[config.mk]
export PLATFORM = asap7
export DESIGN_NAME = ps2_key_decoder_flat
export DESIGN_NICKNAME = d
export VERILOG_FILES = /design/src/rtl/ps2_pkg.sv /design/src/rtl/ps2_key_decoder_if.sv /design/src/rtl/ps2_rx_frame.sv /design/src/rtl/ps2_key_decoder.sv /design/src/flat_wrapper.sv
export SDC_FILE = /design/constraint.sdc
export NUM_CORES = 1
export LEC_CHECK = 0
export BUFFER_PORTS_ARGS = -buffer_cell BUFx2_ASAP7_75t_R
export CAP_MARGIN = 20
export CORE_AREA = 1 1 10.1 10.3
export CORNER = TC
export CTS_CLUSTER_DIAMETER = 5
export DETAILED_ROUTE_END_ITERATION = 6
export DIE_AREA = 0 0 11.1 11.3
export GPL_ROUTABILITY_DRIVEN = 0
export PLACE_DENSITY = 0.8
export SLEW_MARGIN = 20
export SYNTH_ARGS = -nofsm -noshare
export SYNTH_HDL_FRONTEND = slang
export SYNTH_SLANG_ARGS = --single-unit
[constraint.sdc]
# times in ps, capacitances in fF
create_clock -name systemClock -period 860 [get_ports systemClock]
set_clock_uncertainty 20 [all_clocks]
set_input_delay 0 -clock systemClock [delete_from_list [all_inputs] [get_ports systemClock]]
set_output_delay 0 -clock systemClock [all_outputs]
set_load 0.5 [all_outputs]
[src/rtl/ps2_pkg.sv]
// ps2_pkg: shared scan-code prefixes, default key codes and frame state encoding
package ps2_pkg;
    localparam logic [7:0] BRK_CODE = 8'hF0;
    localparam logic [7:0] EXT_CODE = 8'hE0;
    localparam logic [7:0] KEY0_DEF = 8'h1D;
    localparam logic [7:0] KEY1_DEF = 8'h1C;
    localparam logic [7:0] KEY2_DEF = 8'h1B;
    localparam logic [7:0] KEY3_DEF = 8'h23;
    typedef enum logic [1:0] {IDLE, DATA, PAR, STOP} frame_state_t;
endpackage

[src/rtl/ps2_key_decoder_if.sv]
// ps2_key_decoder_if: PS/2 line inputs and decoded key/byte outputs
interface ps2_key_decoder_if;
    logic       ps2Clck;
    logic       ps2Data;
    logic       ifPressed;
    logic [1:0] keyPressed;
    logic [7:0] rxByte;
    logic       rxValid;
    logic       frameErr;
    modport master (output ps2Clck, ps2Data, input ifPressed, keyPressed, rxByte, rxValid, frameErr);
    modport slave (input ps2Clck, ps2Data, output ifPressed, keyPressed, rxByte, rxValid, frameErr);
endinterface

[src/rtl/ps2_rx_frame.sv]
// ps2_rx_frame: synchronise and filter the PS/2 lines, then deframe 11-bit frames with a watchdog
module ps2_rx_frame
    import ps2_pkg::*;
#(
    parameter int FILTER_LEN  = 8,
    parameter int TIMEOUT_CYC = 100000
) (
    input  logic       systemClock,
    input  logic       reset,
    input  logic       ps2_clk,
    input  logic       ps2_data,
    output logic [7:0] rx_byte,
    output logic       rx_valid,
    output logic       frame_err
);
    localparam int FW = $clog2(FILTER_LEN);
    localparam int WW = $clog2(TIMEOUT_CYC + 1);
    logic [1:0]    clk_sync, data_sync;
    logic          filt, filt_d, fall, good;
    logic [FW-1:0] flt_cnt;
    logic [WW-1:0] wd;
    logic [2:0]    bit_cnt;
    logic [7:0]    shift;
    logic          par;
    frame_state_t  state;
    assign fall = filt_d & ~filt;
    assign good = (^{shift, par}) & data_sync[1];
    always_ff @(posedge systemClock or negedge reset) begin
        if (!reset) begin
            clk_sync  <= '0;
            data_sync <= '0;
            filt      <= 1'b1;
            filt_d    <= 1'b1;
            flt_cnt   <= '0;
            wd        <= '0;
            bit_cnt   <= '0;
            shift     <= '0;
            par       <= 1'b0;
            state     <= IDLE;
            rx_byte   <= '0;
            rx_valid  <= 1'b0;
            frame_err <= 1'b0;
        end else begin
            clk_sync  <= {clk_sync[0], ps2_clk};
            data_sync <= {data_sync[0], ps2_data};
            filt_d    <= filt;
            // the filtered clock only moves after FILTER_LEN consecutive disagreeing samples
            if (clk_sync[1] == filt) flt_cnt <= '0;
            else if (flt_cnt == FW'(FILTER_LEN - 1)) begin
                filt    <= clk_sync[1];
                flt_cnt <= '0;
            end else flt_cnt <= flt_cnt + 1'b1;
            rx_valid  <= 1'b0;
            frame_err <= 1'b0;
            wd        <= (fall || state == IDLE) ? '0 : wd + 1'b1;
            if (fall) begin
                case (state)
                    IDLE: begin
                        state     <= data_sync[1] ? IDLE : DATA;
                        frame_err <= data_sync[1];
                        bit_cnt   <= '0;
                    end
                    DATA: begin
                        shift   <= {data_sync[1], shift[7:1]};
                        bit_cnt <= bit_cnt + 1'b1;
                        state   <= (bit_cnt == 3'd7) ? PAR : DATA;
                    end
                    PAR: begin
                        par   <= data_sync[1];
                        state <= STOP;
                    end
                    STOP: begin
                        rx_valid  <= good;
                        frame_err <= ~good;
                        rx_byte   <= good ? shift : rx_byte;
                        state     <= IDLE;
                    end
                endcase
            end else if (state != IDLE && wd == WW'(TIMEOUT_CYC - 1)) begin
                frame_err <= 1'b1;
                state     <= IDLE;
            end
        end
    end
endmodule

[src/rtl/ps2_key_decoder.sv]
// ps2_key_decoder: turn PS/2 make/break codes of four game keys into one hit pulse per physical press
module ps2_key_decoder
    import ps2_pkg::*;
#(
    parameter int         FILTER_LEN  = 8,
    parameter int         TIMEOUT_CYC = 100000,
    parameter logic [7:0] KEY0_CODE   = KEY0_DEF,
    parameter logic [7:0] KEY1_CODE   = KEY1_DEF,
    parameter logic [7:0] KEY2_CODE   = KEY2_DEF,
    parameter logic [7:0] KEY3_CODE   = KEY3_DEF
) (
    input logic              systemClock,
    input logic              reset,
    ps2_key_decoder_if.slave bus
);
    logic       brk, ext, ifp;
    logic [3:0] held, hit;
    logic [1:0] idx, kp;
    ps2_rx_frame #(.FILTER_LEN(FILTER_LEN), .TIMEOUT_CYC(TIMEOUT_CYC)) u_rx (
        .systemClock(systemClock),
        .reset      (reset),
        .ps2_clk    (bus.ps2Clck),
        .ps2_data   (bus.ps2Data),
        .rx_byte    (bus.rxByte),
        .rx_valid   (bus.rxValid),
        .frame_err  (bus.frameErr)
    );
    always_comb begin
        hit = {bus.rxByte == KEY3_CODE, bus.rxByte == KEY2_CODE, bus.rxByte == KEY1_CODE, bus.rxByte == KEY0_CODE};
        idx = hit[3] ? 2'd3 : hit[2] ? 2'd2 : hit[1] ? 2'd1 : 2'd0;
    end
    always_ff @(posedge systemClock or negedge reset) begin
        if (!reset) begin
            brk  <= 1'b0;
            ext  <= 1'b0;
            held <= '0;
            ifp  <= 1'b0;
            kp   <= '0;
        end else begin
            ifp <= 1'b0;
            if (bus.rxValid) begin
                if (bus.rxByte == BRK_CODE) brk <= 1'b1;
                else if (bus.rxByte == EXT_CODE) ext <= 1'b1;
                else begin
                    brk <= 1'b0;
                    ext <= 1'b0;
                    // held suppresses typematic repeats until the matching break code
                    if (!ext && |hit) begin
                        if (brk) held[idx] <= 1'b0;
                        else if (!held[idx]) begin
                            held[idx] <= 1'b1;
                            kp        <= idx;
                            ifp       <= 1'b1;
                        end
                    end
                end
            end
        end
    end
    assign bus.ifPressed  = ifp;
    assign bus.keyPressed = kp;
endmodule

[src/flat_wrapper.sv]
// flat-port wrapper written by rule: the top's interface ports become plain ports
module ps2_key_decoder_flat import ps2_pkg::*;
#(
    parameter int         FILTER_LEN  = 8,
    parameter int         TIMEOUT_CYC = 100000,
    parameter logic [7:0] KEY0_CODE   = KEY0_DEF,
    parameter logic [7:0] KEY1_CODE   = KEY1_DEF,
    parameter logic [7:0] KEY2_CODE   = KEY2_DEF,
    parameter logic [7:0] KEY3_CODE   = KEY3_DEF
)
  (systemClock, reset, bus_ps2Clck, bus_ps2Data, bus_ifPressed, bus_keyPressed, bus_rxByte, bus_rxValid, bus_frameErr);
  ps2_key_decoder_if bus_i ();
  input logic systemClock;
  input logic reset;
  input wire logic [$bits(bus_i.ps2Clck)-1:0] bus_ps2Clck;
  input wire logic [$bits(bus_i.ps2Data)-1:0] bus_ps2Data;
  output wire logic [$bits(bus_i.ifPressed)-1:0] bus_ifPressed;
  output wire logic [$bits(bus_i.keyPressed)-1:0] bus_keyPressed;
  output wire logic [$bits(bus_i.rxByte)-1:0] bus_rxByte;
  output wire logic [$bits(bus_i.rxValid)-1:0] bus_rxValid;
  output wire logic [$bits(bus_i.frameErr)-1:0] bus_frameErr;
  assign bus_i.ps2Clck = bus_ps2Clck;
  assign bus_i.ps2Data = bus_ps2Data;
  assign bus_ifPressed = bus_i.ifPressed;
  assign bus_keyPressed = bus_i.keyPressed;
  assign bus_rxByte = bus_i.rxByte;
  assign bus_rxValid = bus_i.rxValid;
  assign bus_frameErr = bus_i.frameErr;
  ps2_key_decoder #(.FILTER_LEN(FILTER_LEN), .TIMEOUT_CYC(TIMEOUT_CYC), .KEY0_CODE(KEY0_CODE), .KEY1_CODE(KEY1_CODE), .KEY2_CODE(KEY2_CODE), .KEY3_CODE(KEY3_CODE)) u_core (.systemClock(systemClock), .reset(reset), .bus(bus_i));
endmodule
==> metrics.csv, run 1 <==
stage,metric,value,unit
status,status,completed,
power,total power,0.2377,mW
grt,first-pass GRT wire length,1187,um
sta,Final Cycle Share,41.42,%
grt,largest net degree at the start of global routing,58,
synthesis,Yosys cell types,34,
critical_path,WS Path Type,register to register,
clocking,Max Root-Sink Buffers,2,
floorplan,initial core utilization,52.42,%
detailed_routing,final wirelength,702,um
clocking,CTS tree,built,
sta,Worst Tran Pin Value,119.3,ps
synthesis,ys async rst share,100.0,%
synthesis,"count leader, synth",DFFASRHQNx1,
synthesis,"Seq/Total Area, Yosys",51.24,%
clocking,number of setup buffers added after CTS,0,
grt,GRT overflow,0,
floorplan,Rows,34,
synthesis,Synth area leader,DFFASRHQNx1,
sta,min setup slack post-route,503.8,ps
sta,max-slew violation count,0,
power,pwr dens,4528,mW/mm2
clocking,Resize count post-CTS,0,
final_layout,ratio of cells with drive above 1 in the final layout,30.87,%
detailed_routing,total vias in the final route,2874,
detailed_routing,post-route DRC violation count,0,
grt,number of global-route vias before repair,2685,
clocking,number of buffers created by CTS,9,
synthesis,synthesized flop and latch total,59,
synthesis,Synth area leaders,"DFFASRHQNx1 51%, OA21x2 5.6%, AND3x1 4.2%, INVx1 4.0%, OR3x1 3.4%",
clocking,CTS H-tree depth,3,
detailed_routing,routed length per instance,1.526,um
floorplan,core area,83.28,um2
final_layout,Final nets,391,
synthesis,yosys warns,1,
synthesis,Post-synth top cells,"59 x DFFASRHQNx1, 40 x INVx1, 24 x OA21x2, 21 x AND3x1, 17 x OR3x1",
synthesis,ys flop type,DFFASRHQNx1,
clocking,Worst-path clk slew,31,ps
synthesis,post-synth top area share,51.24,%
detailed_routing,drt pass-1 iters,3,
sta,Final setup viols,0,
floorplan,Die Wd,11.10,um
synthesis,Syn Area/Cell,0.1532,um2
final_layout,diode count,0,
final_layout,area growth from synthesis to layout,20.27,%
floorplan,die area,125.4,um2
detailed_routing,1st-iter DRT viols,69,
critical_path,signal arrival time at the worst endpoint,379,ps
floorplan,Die H,11.30,um
sta,RSZ-0062 raised after global routing,false,
power,Leak Pwr,36.13,nW
sta,worst rel slew slack,62.73,%
synthesis,cell area after synthesis,43.65,um2
floorplan,Top-Level Pins,17,
final_layout,FILL cells,431,
clocking,Worst-Skew Late Latency,62,ps
sta,final hold vios,0,
grt,Total GRT Usage,7.315,%
synthesis,Synth Instances,285,
power,Max VDD drop,3289,uV
critical_path,crit start category,register,
placement,Post-DP HPWL,490.5,um
placement,dpl ws,510.9,ps
sta,hold_ws,15.25,ps
sta,Final Critical Period,356.2,ps
run,Max Cap Viol,0,
clocking,CTS Root Buffer Type,BUFx2,
sta,total negative slack,0,ps
hold_path,hold crit path type,input pin to asynchronous set/reset pin,
placement,port bufs,16,
clocking,TritonCTS Sinks,59,
sta,FMAX,2.808,GHz
critical_path,Critical Path Fanout Max,7,
detailed_routing,drt via density,6.248,
critical_path,Worst EP required,883,ps
critical_path,Worst Setup End Kind,register,
detailed_routing,Routed Antenna Nets,0,
## sequential cells by signal, summed over array words and instances, names as in the netlist, 3 cells and up
register,cells
u_core.u_rx.rx_byte,8
u_core.u_rx.flt_cnt,3
u_core.u_rx.wd,17
u_core.held,4
u_core.u_rx.bit_cnt,3
u_core.u_rx.shift,8
## cells in the final DEF, fill, tap and decap left out, drive strengths merged, types with 2 or more instances in the layout
master / synthesis / layout
AND2: 13 / 13
NAND3: 2 / 2
INV: 41 / 44
OR5: 4 / 4
OR2: 8 / 8
TIEHI: 1 / 59
BUF: 5 / 51
AOI21: 6 / 6
AO21: 8 / 8
DFFASRHQN: 59 / 59
NOR2: 5 / 5
OR4: 11 / 11
OA211: 2 / 2
AO22: 2 / 2
NAND2: 16 / 16
XNOR2: 9 / 9
OAI21: 8 / 8
AND3: 21 / 21
AND4: 7 / 7
OA21: 24 / 24
XOR2: 5 / 5
AND5: 4 / 4
OR3: 18 / 18
## logic make-up after synthesis
kind of cell | after synthesis | synth area share, %
AOI/OAI and AO/OA | 55 | 14.36
and+or+nand+nor | 110 | 24.15
other | 1 | 0.1002
buffers and inverters | 46 | 4.977
xor gates and xnor gates | 14 | 5.177
DFF | 59 | 51.24
## layer usage
layer / track usage (%) / wire [um] / share of wire, % / up-vias
M1: - / - / - / 1121
M3: 15.10 / 359 / 51 / 118
M5: 2.423 / 14 / 2.0 / 0
M7: 0 / 0 / 0 / -
M6: 0 / 0 / 0 / 0
M2: 16.48 / 276 / 39 / 1622
M4: 1.808 / 52 / 7.4 / 13
## critical path, stage by stage, from the launching register on
cell	delay (ps)
DFFASRHQNx1	80
OR5x1	64
OR3x2	49
OR5x1	58
OR2x2	32
XNOR2x1	14
AND2x4	20
## where the power goes
group / switching (mW) / internal (mW) / leakage [nW] / total, mW
sequential: 0.0138 / 0.0734 / 8.92 / 0.0872
clock: 0.0300 / 0.0220 / 1.53 / 0.0521
combinational: 0.0518 / 0.0466 / 25.7 / 0.0985
## per-stage QoR
stage	utilization, %	cell area, um2	instances
after floorplan	-	46.19	343
after global placement	58.91	49.06	423
after detailed placement	58.91	49.06	423
after CTS	62.27	51.86	458
after global routing	63.04	52.50	460
final	63.04	52.50	460
## final cells by class
class                   count  area [um2]  share of cell area [%]
repair buffers             38       3.281                   6.248
tie cells                  59       2.581                   4.915
inverters                  41       1.808                   3.443
well taps                  68       1.983                   3.777
flip-flops and latches     59       22.37                   42.60
clock buffers              13       1.152                   2.194
multi-input cells         179       19.07                   36.32
clock inverters             3      0.2624                  0.4999
## path summary, 6_finish.rpt
path	startpoint	to	slack, ps	cells after the start
worst min-delay path	reset	u_core.u_rx.filt_d	15	8
worst max register to register	u_core.u_rx.wd[0]	u_core.u_rx.wd[16]	504	6
max in group asynchronous	reset	u_core.u_rx.wd[5]	705	10
min in group systemClock	bus_ps2Clck	u_core.u_rx.clk_sync[0]	18	7
worst min register to register	u_core.u_rx.clk_sync[0]	u_core.u_rx.clk_sync[1]	22	1
worst max-delay path	u_core.u_rx.wd[0]	u_core.u_rx.wd[16]	504	6
## what timing repair did
item                       CTS  global route
hold endpoints to repair    61             0
hold buffers                19             0
setup endpoints to repair    0             0
No activity file was read; power rests on OpenSTA's default activity.
==> inputs of run 2 (changes only) <==
clock period = 340 ps   (was 860 ps; I/O delays follow)
==> run 2 against run 1 <==
Global-route usage rose by 0.23 points. Sequential cell count is the same. Sequential power up 150%. Count of clock-buffer cells in the layout is 2 higher. Critical endpoint unchanged. Largest power group unchanged.
==> metrics.csv, run 2 (same netlist as run 1, synthesis figures left out) <==
stage,metric,value,unit,change
status,status,completed,,unchanged
clocking,Resize count post-CTS,0,,unchanged
critical_path,r2r worst-path depth,6,,unchanged
grt,GRT overflow,0,,unchanged
critical_path,signal arrival time at the worst endpoint,355,ps,was 379 ps
placement,port bufs,16,,unchanged
sta,Final setup viols,0,,unchanged
detailed_routing,routed length per instance,1.523,um,was 1.526 um
grt,largest net degree at the start of global routing,30,,was 58
power,pwr dens,12010,mW/mm2,was 4528 mW/mm2
critical_path,Critical Path Fanout Max,7,,unchanged
power,Max VDD drop,8035,uV,was 3289 uV
clocking,CTS H-tree depth,3,,unchanged
sta,min setup slack post-route,9.222,ps,was 503.8 ps
critical_path,FF-to-FF Start,u_core.u_rx.wd[0],,unchanged
detailed_routing,total vias in the final route,2924,,was 2874
final_layout,Final nets,405,,was 391
clocking,CTS Root Buffer Type,BUFx2,,unchanged
final_layout,"Cell Count, Final, Fillers Out",474,,was 460
critical_path,worst reg2reg setup slack,9,ps,was 504 ps
final_layout,Largest Register,u_core.u_rx.wd,,unchanged
power,Internal,0.3978,mW,was 0.1420 mW
sta,final hold vios,0,,unchanged
clocking,number of buffers created by CTS,9,,unchanged
critical_path,cell family with most CP delay,simple AND/OR/NAND/NOR gates,,unchanged
final_layout,design area,53.67,um2,was 52.50 um2
grt,first-pass GRT wire length,1223,um,was 1187 um
clocking,CTS tree,built,,unchanged
power,Logic pwr share,41.0,%,was 41.4%
placement,dpl ws,15.39,ps,was 510.9 ps
sta,FMAX,3.023,GHz,was 2.808 GHz
clocking,number of setup buffers added after CTS,0,,unchanged
placement,dpl cell area,50.46,um2,was 49.06 um2
power,switching share of power,38.26,%,was 40.24%
critical_path,CP Buf/Inv Count,0,,unchanged
floorplan,Die H,11.30,um,unchanged
placement,Post-DP HPWL,519.2,um,was 490.5 um
sta,Final Critical Period,330.8,ps,was 356.2 ps
sta,total negative slack,0,ps,unchanged
final_layout,FILL cells,432,,was 431
sta,worst rel slew slack,56.38,%,was 62.73%
final_layout,Regs by FF count,"u_core.u_rx.wd (17), u_core.u_rx.rx_byte (8), u_core.u_rx.shift (8)",,unchanged
critical_path,crit start category,register,,unchanged
critical_path,"Slowest-stage cell, CP",DFFASRHQNx1,,unchanged
power,P_sw,0.2466,mW,was 0.09567 mW
clocking,Worst-Skew Late Latency,63,ps,was 62 ps
final_layout,"commonest cells after routing, fill and taps aside","59 x DFFASRHQNx1, 59 x TIEHIx1, 45 x BUFx2, 40 x INVx1, 24 x OA21x2",,"was 59 x DFFASRHQNx1, 59 x TIEHIx1, 46 x BUFx2, 40 x INVx1, 24 x OA21x2"
floorplan,Top-Level Pins,17,,unchanged
floorplan,Rows,34,,unchanged
detailed_routing,drt pass-1 iters,4,,was 3
run,Max Cap Viol,0,,unchanged
clocking,TritonCTS Sinks,59,,unchanged
power,Seq pwr share,33.4,%,was 36.7%
clocking,Max Root-Sink Buffers,2,,unchanged
sta,Final Cycle Share,97.29,%,was 41.42%
final_layout,area growth from synthesis to layout,22.94,%,was 20.27%
power,total power,0.6444,mW,was 0.2377 mW
critical_path,RR Endpoint,u_core.u_rx.wd[16],,unchanged
final_layout,diode count,0,,unchanged
final_layout,Layout Utilization,64.44,%,was 63.04%
detailed_routing,Routed Antenna Nets,0,,unchanged
final_layout,max reg flops,17,,unchanged
clocking,hold buffers post-CTS,19,,unchanged
sta,RSZ-0062 raised after global routing,false,,unchanged
power,Leak Pwr,38.92,nW,was 36.13 nW
final_layout,ratio of cells with drive above 1 in the final layout,33.25,%,was 30.87%
floorplan,initial core utilization,52.42,%,unchanged
sta,hold_ws,11.78,ps,was 15.25 ps
power,clock power share,25.6,%,was 21.9%
critical_path,CP peak stage delay,65,ps,was 80 ps
grt,number of global-route vias before repair,2745,,was 2685
critical_path,crit-path most repeated cell,OR5x1,,unchanged
floorplan,die area,125.4,um2,unchanged
floorplan,Die Wd,11.10,um,unchanged
sta,max-slew violation count,0,,unchanged
clocking,Worst-path clk slew,32,ps,was 31 ps
detailed_routing,drt via density,6.169,,was 6.248
hold_path,hold crit path type,input pin to asynchronous set/reset pin,,unchanged
detailed_routing,1st-iter DRT viols,166,,was 69
critical_path,WS Path Type,register to register,,unchanged
floorplan,core area,83.28,um2,unchanged
critical_path,Worst EP required,364,ps,was 883 ps
sta,Worst Tran Pin Value,139.6,ps,was 119.3 ps
critical_path,Worst Setup End Kind,register,,unchanged
grt,Total GRT Usage,7.550,%,was 7.315%
placement,placed cells,439,,was 423
detailed_routing,post-route DRC violation count,0,,unchanged
detailed_routing,final wirelength,722,um,was 702 um
critical_path,crit-path cells,OR5x1 > OR3x2 > OR5x1 > OR2x2 > XNOR2x1 > AND2x4,,unchanged
==> run 2: changes by cell type in the layout (fill, tap and decap cells not counted) <==
cell     delta
BUFx8       -1
INVx5       +1
INVx4       -3
BUFx10      +4
BUFx3      +16
BUFx2       -1
BUFx16f     -2
==> run 2: worst max-delay path by stage <==
stage | from | to | slack, ps | depth (start not counted)
finish | u_core.u_rx.wd[0] | u_core.u_rx.wd[16] | 9 | 6
global route | u_core.u_rx.wd[0] | u_core.u_rx.wd[10] | 3 | 6
CTS | u_core.u_rx.wd[0] | u_core.u_rx.wd[10] | 10 | 6
detailed placement | u_core.u_rx.wd[0] | u_core.u_rx.wd[10] | 15 | 6
global placement | u_core.u_rx.wd[0] | u_core.u_rx.wd[10] | 20 | 6
floorplan | u_core.u_rx.wd[0] | u_core.u_rx.wd[10] | 2 | 6
==> run 2: power by group through the flow <==
stage | Sequential (mW) | Combinational (mW) | Clock, mW
final | 0.215 | 0.264 | 0.165
after global routing | 0.218 | 0.277 | 0.174
after CTS | 0.215 | 0.263 | 0.166
after detailed placement | 0.220 | 0.257 | 0
after global placement | 0.219 | 0.253 | 0
after floorplan | 0.217 | 0.227 | 0
==> run 2: metal layers <==
layer / GRT usage [%] / vias to the layer above / wire (um)
M6: 0 / 0 / 0
M1: - / 1149 / -
M5: 2.253 / 0 / 10
M2: 17.17 / 1660 / 278
M3: 15.68 / 105 / 380
M4: 1.808 / 10 / 52
M7: 0 / - / 0
==> run 2: cell type report <==
type	instances	area, um2	share of cell area, %
flip-flops and latches	59	22.37	41.67
multi-input cells	179	19.07	35.53
repair buffers	52	4.039	7.525
tie cells	59	2.581	4.808
well taps	68	1.983	3.695
inverters	41	1.808	3.369
clock buffers	15	1.720	3.206
clock inverters	1	0.1021	0.1902
==> run 2: tightest hold or removal path: cells and delay by family <==
kind | cells | cell delay (ps)
buffers and inverters | 6 | 133
==> inputs of run 3 (changes only) <==
ABC_AREA = 1   (was unset)
CORE_AREA = 1 1 10.5 10.7   (was 1 1 10.1 10.3)
DIE_AREA = 0 0 11.5 11.7   (was 0 0 11.1 11.3)
==> run 3 against run 2 <==
Synthesized cell count grew 16%. Critical endpoint is now u_core.u_rx.wd[15]. Worst setup slack worse by 1.2 ps. Non-clock buffer count grew 17. Hold slack got worse by 1.5 ps. Global-route usage fell by 0.089 points. Combinational power down 22%. Synthesized area is 9.6% higher. Design area up 10%. Routed wire length is 5.3% higher. Die area grew 7.3%.
==> metrics.csv, run 3 <==
stage,metric,value,unit,change
sta,Final Critical Period,331.9,ps,was 330.8 ps
sta,min setup slack post-route,8.050,ps,was 9.222 ps
floorplan,Top-Level Pins,17,,unchanged
synthesis,"count leader, synth",DFFASRHQNx1,,unchanged
critical_path,cell family with most CP delay,simple AND/OR/NAND/NOR gates,,unchanged
final_layout,max reg flops,17,,unchanged
floorplan,Die H,11.70,um,was 11.30 um
final_layout,area growth from synthesis to layout,23.62,%,was 22.94%
floorplan,initial core utilization,53.57,%,was 52.42%
critical_path,crit-path cells,OR4x1 > NOR2x1 > AND3x1 > AND3x1 > INVx2 > OA21x2 > NOR2x1,,was OR5x1 > OR3x2 > OR5x1 > OR2x2 > XNOR2x1 > AND2x4
hold_path,hold crit path type,input pin to register,,was input pin to asynchronous set/reset pin
final_layout,Regs by FF count,"u_core.u_rx.wd (17), u_core.u_rx.rx_byte (8), u_core.u_rx.shift (8)",,unchanged
critical_path,r2r worst-path depth,7,,was 6
placement,Post-DP HPWL,549.6,um,was 519.2 um
grt,largest net degree at the start of global routing,38,,was 30
power,total power,0.5447,mW,was 0.6444 mW
floorplan,Rows,35,,was 34
floorplan,die area,134.6,um2,was 125.4 um2
synthesis,synthesized flop and latch total,59,,unchanged
critical_path,worst reg2reg setup slack,8,ps,was 9 ps
critical_path,WS Path Type,register to register,,unchanged
clocking,CTS Root Buffer Type,BUFx2,,unchanged
final_layout,multi-input logic area,22.03,um2,was 19.07 um2
final_layout,FILL cells,442,,was 432
synthesis,post-synth top area share,46.75,%,was 51.24%
sta,final hold vios,0,,unchanged
clocking,Worst-path clk slew,39,ps,was 32 ps
placement,dpl cell area,54.68,um2,was 50.46 um2
placement,dpl ws,0.03988,ps,was 15.39 ps
synthesis,complex-gate fraction of the synthesized area,13.53,%,was 14.36%
final_layout,diode count,0,,unchanged
critical_path,crit start category,register,,unchanged
detailed_routing,DR WL M3,420,um,was 380 um
placement,port bufs,16,,unchanged
critical_path,Crit path depth,7,,was 6
detailed_routing,drt via density,5.731,,was 6.169
final_layout,Reg area,22.37,um2,unchanged
synthesis,largest family of logic cells by synthesized area,simple AND/OR/NAND/NOR gates,,unchanged
sta,hold_ws,10.32,ps,was 11.78 ps
synthesis,simple-gate share of the synthesized area,29.05,%,was 24.15%
detailed_routing,WL M2,272,um,was 278 um
detailed_routing,final wirelength,760,um,was 722 um
detailed_routing,1st-iter DRT viols,47,,was 166
synthesis,XOR/XNOR share of the synthesized area,3.048,%,was 5.177%
sta,Worst Tran Pin Value,174.2,ps,was 139.6 ps
synthesis,ys flop type,DFFASRHQNx1,,unchanged
critical_path,Setup crit start,u_core.u_rx.wd[0],,unchanged
floorplan,Die Wd,11.50,um,was 11.10 um
synthesis,Synth area leaders,"DFFASRHQNx1 47%, NAND2x1 8.2%, NOR2x1 7.1%, OAI21x1 6.6%, INVx1 4.0%",,"was DFFASRHQNx1 51%, OA21x2 5.6%, AND3x1 4.2%, INVx1 4.0%, OR3x1 3.4%"
critical_path,Worst EP required,367,ps,was 364 ps
critical_path,"Slowest-stage cell, CP",DFFASRHQNx1,,unchanged
sta,worst rel slew slack,45.56,%,was 56.38%
critical_path,Worst Setup End Kind,register,,unchanged
detailed_routing,routed length per instance,1.410,um,was 1.523 um
final_layout,Largest Register,u_core.u_rx.wd,,unchanged
synthesis,cell area after synthesis,47.84,um2,was 43.65 um2
final_layout,"commonest cells after routing, fill and taps aside","59 x DFFASRHQNx1, 59 x TIEHIx1, 44 x INVx1, 44 x NAND2x1, 43 x BUFx2",,"was 59 x DFFASRHQNx1, 59 x TIEHIx1, 45 x BUFx2, 40 x INVx1, 24 x OA21x2"
final_layout,ratio of cells with drive above 1 in the final layout,31.13,%,was 33.25%
detailed_routing,drt pass-1 iters,3,,was 4
synthesis,"Seq/Total Area, Yosys",46.75,%,was 51.24%
critical_path,CP Buf/Inv Count,1,,was 0
power,pwr dens,9211,mW/mm2,was 12010 mW/mm2
synthesis,Yosys cell types,36,,was 34
synthesis,yosys warns,1,,unchanged
grt,GRT overflow,0,,unchanged
critical_path,CP peak stage delay,79,ps,was 65 ps
sta,FMAX,3.013,GHz,was 3.023 GHz
synthesis,ys async rst share,100.0,%,unchanged
detailed_routing,post-route DRC violation count,0,,unchanged
detailed_routing,M4 wire length,52,um,unchanged
critical_path,RR Endpoint,u_core.u_rx.wd[15],,was u_core.u_rx.wd[16]
clocking,number of buffers created by CTS,9,,unchanged
sta,Final Cycle Share,97.63,%,was 97.29%
sta,RSZ-0062 raised after global routing,true,,was false
critical_path,signal arrival time at the worst endpoint,359,ps,was 355 ps
critical_path,FF-to-FF Start,u_core.u_rx.wd[0],,unchanged
detailed_routing,total vias in the final route,3089,,was 2924
synthesis,Syn Area/Cell,0.1441,um2,was 0.1532 um2
synthesis,Synth Instances,332,,was 285
grt,Total GRT Usage,7.461,%,was 7.550%
final_layout,design area,59.14,um2,was 53.67 um2
clocking,CTS tree,built,,unchanged
critical_path,end of the critical path,u_core.u_rx.wd[15],,was u_core.u_rx.wd[16]
clocking,TritonCTS Sinks,59,,unchanged
synthesis,adder-cell share of the synthesized area,0,%,unchanged
floorplan,core area,89.30,um2,was 83.28 um2
run,Max Cap Viol,0,,unchanged
sta,max-slew violation count,0,,unchanged
final_layout,Layout Utilization,66.22,%,was 64.44%
placement,placed cells,491,,was 439
clocking,Max Root-Sink Buffers,2,,unchanged
sta,Final setup viols,0,,unchanged
power,Leak Pwr,47.20,nW,was 38.92 nW
sta,total negative slack,0,ps,unchanged
critical_path,Critical Path Fanout Max,8,,was 7
synthesis,Synth area leader,DFFASRHQNx1,,unchanged
grt,number of global-route vias before repair,2973,,was 2745
clocking,CTS H-tree depth,3,,unchanged
synthesis,Post-synth top cells,"59 x DFFASRHQNx1, 45 x NAND2x1, 44 x INVx1, 39 x NOR2x1, 27 x OAI21x1",,"was 59 x DFFASRHQNx1, 40 x INVx1, 24 x OA21x2, 21 x AND3x1, 17 x OR3x1"
detailed_routing,Routed Antenna Nets,0,,unchanged
final_layout,"Cell Count, Final, Fillers Out",539,,was 474
clocking,Worst-Skew Late Latency,66,ps,was 63 ps
grt,first-pass GRT wire length,1305,um,was 1223 um
power,Max VDD drop,2940,uV,was 8035 uV
status,status,completed,,unchanged
final_layout,Final nets,468,,was 405
[run 3: cell types whose count changed after synthesis, moves of 7 or more]
cell,delta
OR3x1,-13
XNOR2x2,-8
OR4x1,-9
NAND2x1,+29
NOR2x1,+34
AND3x1,-7
NAND2x2,+9
OA21x2,-14
OR2x2,-7
AO21x1,+7
OAI21x1,+19
[run 3: kinds of logic after synthesis]
family	after synthesis
simple gates	141
buf+inv	62
compound gates	60
flops	59
xor+xnor	9
other cells	1
[run 3: what timing repair did]
item                                    4_1_cts  5_1_grt
endpoints found under the setup margin        3       13
endpoints found under the hold margin        39        0
gates resized for setup                       1        2
hold buffers                                 18        0
gates cloned                                  0        1
pin swaps                                     2       12
setup buffers                                 5        8
[run 3: cell type report]
cell class                 count  area share [%]
sequential                    59           37.82
multi-input combinational    211           37.25
timing repair buffer          69           9.665
inverter                      55           4.684
tie                           59           4.364
tap                           70           3.452
clock buffer                  10           1.455
clock inverter                 6           1.307
[run 3: worst min-delay path: stages]
cell and delay [ps]:
BUFx2 15, BUFx2 17, BUFx2 17, BUFx2 17, BUFx2 17, BUFx2 17
BUFx2 18
[run 3: metal layers]
metal  GRT usage [%]  share of wire, %
M3             16.46                55
M4             2.557               6.8
M2             15.35                36
M7                 0                 0
M5             1.951               1.8
M6                 0                 0
[run 3: worst min-delay path by stage]
| stage | start | endpoint | slack (ps) | depth (start not counted) |
|---|---|---|---|---|
| floorplan | reset | u_core.u_rx.filt | -47 | 0 |
| global placement | bus_ps2Data | u_core.u_rx.data_sync[0] | -15 | 1 |
| detailed placement | bus_ps2Data | u_core.u_rx.data_sync[0] | -15 | 1 |
| CTS | bus_ps2Clck | u_core.u_rx.clk_sync[0] | 7 | 7 |
| global route | bus_ps2Clck | u_core.u_rx.clk_sync[0] | 6 | 7 |
| finish | bus_ps2Clck | u_core.u_rx.clk_sync[0] | 10 | 7 |
[run 3: power by group]
| part | total (mW) | internal [mW] | leakage (nW) | switching (mW) |
|---|---|---|---|---|
| combinational | 0.207 | 0.100 | 36.9 | 0.107 |
| clock | 0.137 | 0.0487 | 1.60 | 0.0880 |
| sequential | 0.201 | 0.172 | 8.70 | 0.0283 |
| total | 0.545 | 0.321 | 47.2 | 0.224 |
